==> src/rtl/mario_animator.sv <==
// Sprite-state sequencer for Mario: walk / fly / clamp / die animation selection,
// paced by frame_tick through one shared per-sprite frame counter.
module mario_animator #(
    parameter int WALK_FRAMES  = 6,
    parameter int CLAMP_FRAMES = 4,
    parameter int DIE_FRAMES   = 8
) (
    input  logic       clk,
    input  logic       rst,
    input  logic       frame_tick,
    input  logic       move_left,
    input  logic       move_right,
    input  logic       airborne,
    input  logic       clamp,
    input  logic       die,
    output logic [3:0] animate_state,
    output logic       facing_right,
    output logic       die_done
);

    typedef enum logic [3:0] {
        ST_STAND  = 4'b0000,
        ST_WL1    = 4'b0001,
        ST_WL2    = 4'b0010,
        ST_WL3    = 4'b0011,
        ST_WR1    = 4'b0100,
        ST_WR2    = 4'b0101,
        ST_WR3    = 4'b1110,
        ST_FLY_L  = 4'b0110,
        ST_FLY_R  = 4'b0111,
        ST_CLAMP1 = 4'b1000,
        ST_CLAMP2 = 4'b1001,
        ST_DIE1   = 4'b1010,
        ST_DIE2   = 4'b1011,
        ST_DIE3   = 4'b1100,
        ST_DIE4   = 4'b1101
    } anim_t;

    localparam logic [7:0] W_LAST = 8'(WALK_FRAMES - 1);
    localparam logic [7:0] C_LAST = 8'(CLAMP_FRAMES - 1);
    localparam logic [7:0] D_LAST = 8'(DIE_FRAMES - 1);

    anim_t      r_state;
    anim_t      w_state_next;
    logic [7:0] r_cnt;
    logic [7:0] w_cnt_next;
    logic       r_facing;
    logic       w_facing_next;
    logic       r_die_done;
    logic       w_restart;
    logic       w_dir;
    logic       w_dying;
    logic       w_walk_tick;
    logic       w_clamp_tick;
    logic       w_die_tick;

    assign w_dir        = move_left ^ move_right;
    assign w_dying      = (r_state == ST_DIE1) || (r_state == ST_DIE2) ||
                          (r_state == ST_DIE3) || (r_state == ST_DIE4);
    assign w_walk_tick  = frame_tick && (r_cnt == W_LAST);
    assign w_clamp_tick = frame_tick && (r_cnt == C_LAST);
    assign w_die_tick   = frame_tick && (r_cnt == D_LAST);

    always_ff @(posedge clk or posedge rst) begin
        if (rst) begin
            r_state    <= ST_STAND;
            r_cnt      <= 8'd0;
            r_facing   <= 1'b1;
            r_die_done <= 1'b0;
        end else begin
            r_state    <= w_state_next;
            r_cnt      <= w_cnt_next;
            r_facing   <= w_facing_next;
            r_die_done <= r_die_done | (w_state_next == ST_DIE4);
        end
    end

    always_comb begin
        w_state_next  = r_state;
        w_facing_next = r_facing;
        w_restart     = 1'b0;
        if (w_dying) begin
            if (w_die_tick) begin
                case (r_state)
                    ST_DIE1: w_state_next = ST_DIE2;
                    ST_DIE2: w_state_next = ST_DIE3;
                    ST_DIE3: w_state_next = ST_DIE4;
                    default: w_state_next = r_state;
                endcase
            end
        end else if (die) begin
            w_state_next = ST_DIE1;
        end else begin
            if (w_dir) w_facing_next = move_right;
            if (clamp) begin
                // re-stomping mid-sequence restarts CLAMP1 even if the sprite is unchanged
                w_state_next = ST_CLAMP1;
                w_restart    = 1'b1;
            end else if (r_state == ST_CLAMP1) begin
                if (w_clamp_tick) w_state_next = ST_CLAMP2;
            end else if (r_state != ST_CLAMP2 || w_clamp_tick) begin
                // free movement; the last CLAMP2 tick falls through here so walking restarts at phase 1
                if (airborne) begin
                    w_state_next = w_facing_next ? ST_FLY_R : ST_FLY_L;
                end else if (!w_dir) begin
                    w_state_next = ST_STAND;
                end else if (move_right) begin
                    case (r_state)
                        ST_WR1:  w_state_next = w_walk_tick ? ST_WR2 : ST_WR1;
                        ST_WR2:  w_state_next = w_walk_tick ? ST_WR3 : ST_WR2;
                        ST_WR3:  w_state_next = w_walk_tick ? ST_WR1 : ST_WR3;
                        default: w_state_next = ST_WR1;
                    endcase
                end else begin
                    case (r_state)
                        ST_WL1:  w_state_next = w_walk_tick ? ST_WL2 : ST_WL1;
                        ST_WL2:  w_state_next = w_walk_tick ? ST_WL3 : ST_WL2;
                        ST_WL3:  w_state_next = w_walk_tick ? ST_WL1 : ST_WL3;
                        default: w_state_next = ST_WL1;
                    endcase
                end
            end
        end
    end

    always_comb begin
        w_cnt_next = r_cnt;
        if (w_restart || (w_state_next != r_state)) begin
            w_cnt_next = 8'd0;
        end else if (frame_tick) begin
            w_cnt_next = r_cnt + 8'd1;
        end
    end

    assign animate_state = r_state;
    assign facing_right  = r_facing;
    assign die_done      = r_die_done;

endmodule

==> config.mk <==
export PLATFORM = asap7
export DESIGN_NAME = mario_animator
export DESIGN_NICKNAME = d
export VERILOG_FILES = /design/src/rtl/mario_animator.sv
export SDC_FILE = /design/constraint.sdc
export NUM_CORES = 1
export LEC_CHECK = 0
export BUFFER_PORTS_ARGS = -buffer_cell BUFx2_ASAP7_75t_R
export CAP_MARGIN = 0
export CORE_AREA = 2 2 8.6 8.8
export CORNER = TC
export CTS_CLUSTER_SIZE = 24
export DETAILED_ROUTE_END_ITERATION = 7
export DIE_AREA = 0 0 10.6 10.8
export HOLD_SLACK_MARGIN = 3.0
export PLACE_DENSITY = 0.56
export SETUP_SLACK_MARGIN = 20.0
export SLEW_MARGIN = 40
export SYNTH_ARGS = -nofsm -noshare
export SYNTH_HDL_FRONTEND = slang
export SYNTH_SLANG_ARGS = --single-unit
==> constraint.sdc <==
# times in ps, capacitances in fF
create_clock -name clk -period 490 [get_ports clk]
set_clock_uncertainty 10 [all_clocks]
set_input_delay 24.5 -clock clk [delete_from_list [all_inputs] [get_ports clk]]
set_output_delay 24.5 -clock clk [all_outputs]
set_load 2 [all_outputs]
==> impl_metrics.json <==
{
  "run_status": "finished clean",
  "critPathMaxStageDelay_ps": 104,
  "n_antenna_cell": 0,
  "slowest_stage": "DFFASRHQNx1",
  "dr.pass1.iters": 2,
  "reg2reg_from": "animate_state[1]",
  "setup_tns_ps": 0,
  "hp-start": "airborne",
  "dp_hpwl_um": 274,
  "ys_warn_count": 1,
  "initial_core_util": 0.3970,
  "timing.final.ws_setup_ps": 73.56,
  "path_cells": "INVx6, OR3x1, OA33x2, OR3x1, AND3x1, OR4x1, AOI21x1, AND4x2",
  "worstMarginPinSlew_ps": 129.1,
  "dp_cells": 196,
  "synth.distinct_cells": 33,
  "placed_area_um2": 19.35,
  "layout_commonest_cell": "BUFx2",
  "finalCritPeriodShare": 0.8499,
  "wirelength_um": 347,
  "path_class": "flop to flop",
  "globalRouteTotalUtil": 0.03824,
  "netSwitchingPower_uw": 42.46,
  "cts_made_buffers": 3,
  "io_pins": 14,
  "rsz0062_at_grt": "no",
  "drt_drc_violations_left": 0,
  "p_leak_nw": 15.84,
  "cp_max_fo": 9,
  "die_y_um": 10.80,
  "crit_path_end_kind": "flop",
  "io_buffers": 13,
  "async_reset_ff_frac": 1.000,
  "finalSetupViolCount": 0,
  "clk_latency_ps": 43,
  "dieArea_um2": 114.5,
  "ant_nets": 0,
  "via_count": 1276,
  "stdcell_count": 202,
  "synth_area_um2": 16.81,
  "area_growth_pct": 18.30,
  "synthFlopType": "DFFASRHQNx1",
  "use_m2": 0.07915,
  "cp.arrival_ps": 434,
  "slew_viol_final": 0,
  "final_nets": 163,
  "power.total_uw": 122.6,
  "root_buffer": "BUFx2",
  "ys_seq_area_frac": 0.3157,
  "cts_tree": "built",
  "clk_pin_slew_ps": 26,
  "max_slew_margin": 0.5965,
  "pwr-share-clk": 0.200,
  "first_global_vias": 1210,
  "final_cell_mix": "18 x BUFx2, 14 x DFFASRHQNx1, 14 x TIEHIx1",
  "postSynthCellCount": 125,
  "die_w_um": 10.60,
  "routed_via_density": 6.317,
  "drt_iter0_drc": 32,
  "power_density_nw_per_um2": 6165,
  "cts_buffer_depth": 2,
  "critPathRequiredTime_ps": 508,
  "max_freq_mhz": 2401,
  "grt_overflow": 0,
  "peakVddDrop_uv": 1050,
  "grt_pass1_wl_um": 567,
  "fillerInstances": 251,
  "m4_usage": 0.01132,
  "grt_max_degree": 15,
  "period_needed_ps": 416.4,
  "place_ws_ps": 74.52,
  "power_frac_seq": 0.417,
  "m3_usage": 0.08190,
  "critPathMostFrequentCell": "OR3x1",
  "startpoint": "animate_state[1]",
  "timing_hold_violations_final": 0,
  "ys_ff_latch": 14,
  "combPwrFrac": 0.383,
  "coreArea_um2": 42.34,
  "grt.busiest_layer": "M3",
  "cts_max_level": 1,
  "post_drt_wl_per_cell_um": 1.718,
  "cp-start-kind": "flop",
  "switching_share": 0.3463,
  "num_rows": 24,
  "p_int_uw": 80.13,
  "drive_above_1_share": 0.3831,
  "syn_area_per_cell_um2": 0.1345,
  "cts.sinks": 14,
  "maxCapViolations": 0,
  "gp_congestion": 0.5429,
  "postLayoutCellArea_um2": 19.89,
  "hold_class": "primary input to flop"
}
cells by family (layout without fill, tap and decap cells):
family,count (synthesis),in the layout,synth area share
compound gates,25,25,0.1735
xor+xnor,10,10,0.09627
buf+inv,20,36,0.07546
flops,14,14,0.3157
other cells,1,14,0.002602
simple gates,55,55,0.3365
path summary, 6_finish.rpt:
path / end / slack [ps] / cells after the start
worst max register to register: r_cnt[4] / 74 / 8
worst min register to register: die_done / 45 / 1
worst min-delay path: animate_state[3] / 8 / 3
worst max-delay path: r_cnt[4] / 74 / 8
min in group asynchronous: animate_state[2] / 13 / 3
max in group asynchronous: facing_right / 396 / 3
power by group through the flow:
stage / logic [mW] / registers (mW) / clock network, mW
final: 0.0470 / 0.0511 / 0.0245
after global routing: 0.0489 / 0.0519 / 0.0265
after CTS: 0.0469 / 0.0512 / 0.0250
after detailed placement: 0.0464 / 0.0521 / 0
after global placement: 0.0463 / 0.0518 / 0
after floorplan: 0.0415 / 0.0507 / 0
metal layers:
metal	vias up	routed length, µm
M1	492	-
M2	710	132
M3	61	179
M4	13	22
M5	0	11
M6	0	0
M7	-	0
metrics by stage:
step	hold slack, ps	util
3_3_place_gp	45.76	0.4570
5_1_grt	5.073	0.4697
2_1_floorplan	22.69	-
3_5_place_dp	46.10	0.4570
4_1_cts	5.665	0.4697
6_report	7.583	0.4697
flip-flops by register name, indices dropped and copies added, names as in the netlist:
signal,cells
die_done,1
r_cnt,8
facing_right,1
animate_state,4
critical path: cells and delay by family, from the launching register on:
kind | cells | cell delay, ps
compound gates | 2 | 80
simple gates | 5 | 185
buf+inv | 1 | 19
flops | 1 | 104
synth_stat cells (all sizes together) (4+ instances only):
master | count | area share
OR3 | 8 | 0.042
AND3 | 4 | 0.021
DFFASRHQN | 14 | 0.32
AND5 | 4 | 0.038
AND4 | 8 | 0.054
INV | 17 | 0.053
AND2 | 4 | 0.021
NAND2 | 8 | 0.042
OR4 | 7 | 0.042
OAI21 | 6 | 0.042
OA21 | 6 | 0.036
XNOR2 | 8 | 0.077
OR2 | 5 | 0.026
AO21 | 4 | 0.021
repair_timing:
item                                    in CTS  in global routing
hold endpoints to repair                    14                  0
gates resized for setup                      0                  0
setup buffers                                0                  0
hold buffers                                 2                  0
endpoints found under the setup margin       0                  0
cell type report:
type                       count  area, µm²  area share
sequential                    14      5.307      0.2669
tie                           14     0.6124     0.03079
clock buffer                   4     0.3937     0.01979
timing repair buffer          15      1.094     0.05499
inverter                      17     0.8894     0.04472
multi-input combinational     90      10.19      0.5125
tap                           48      1.400     0.07038
Power figures use the tool's default switching activity.
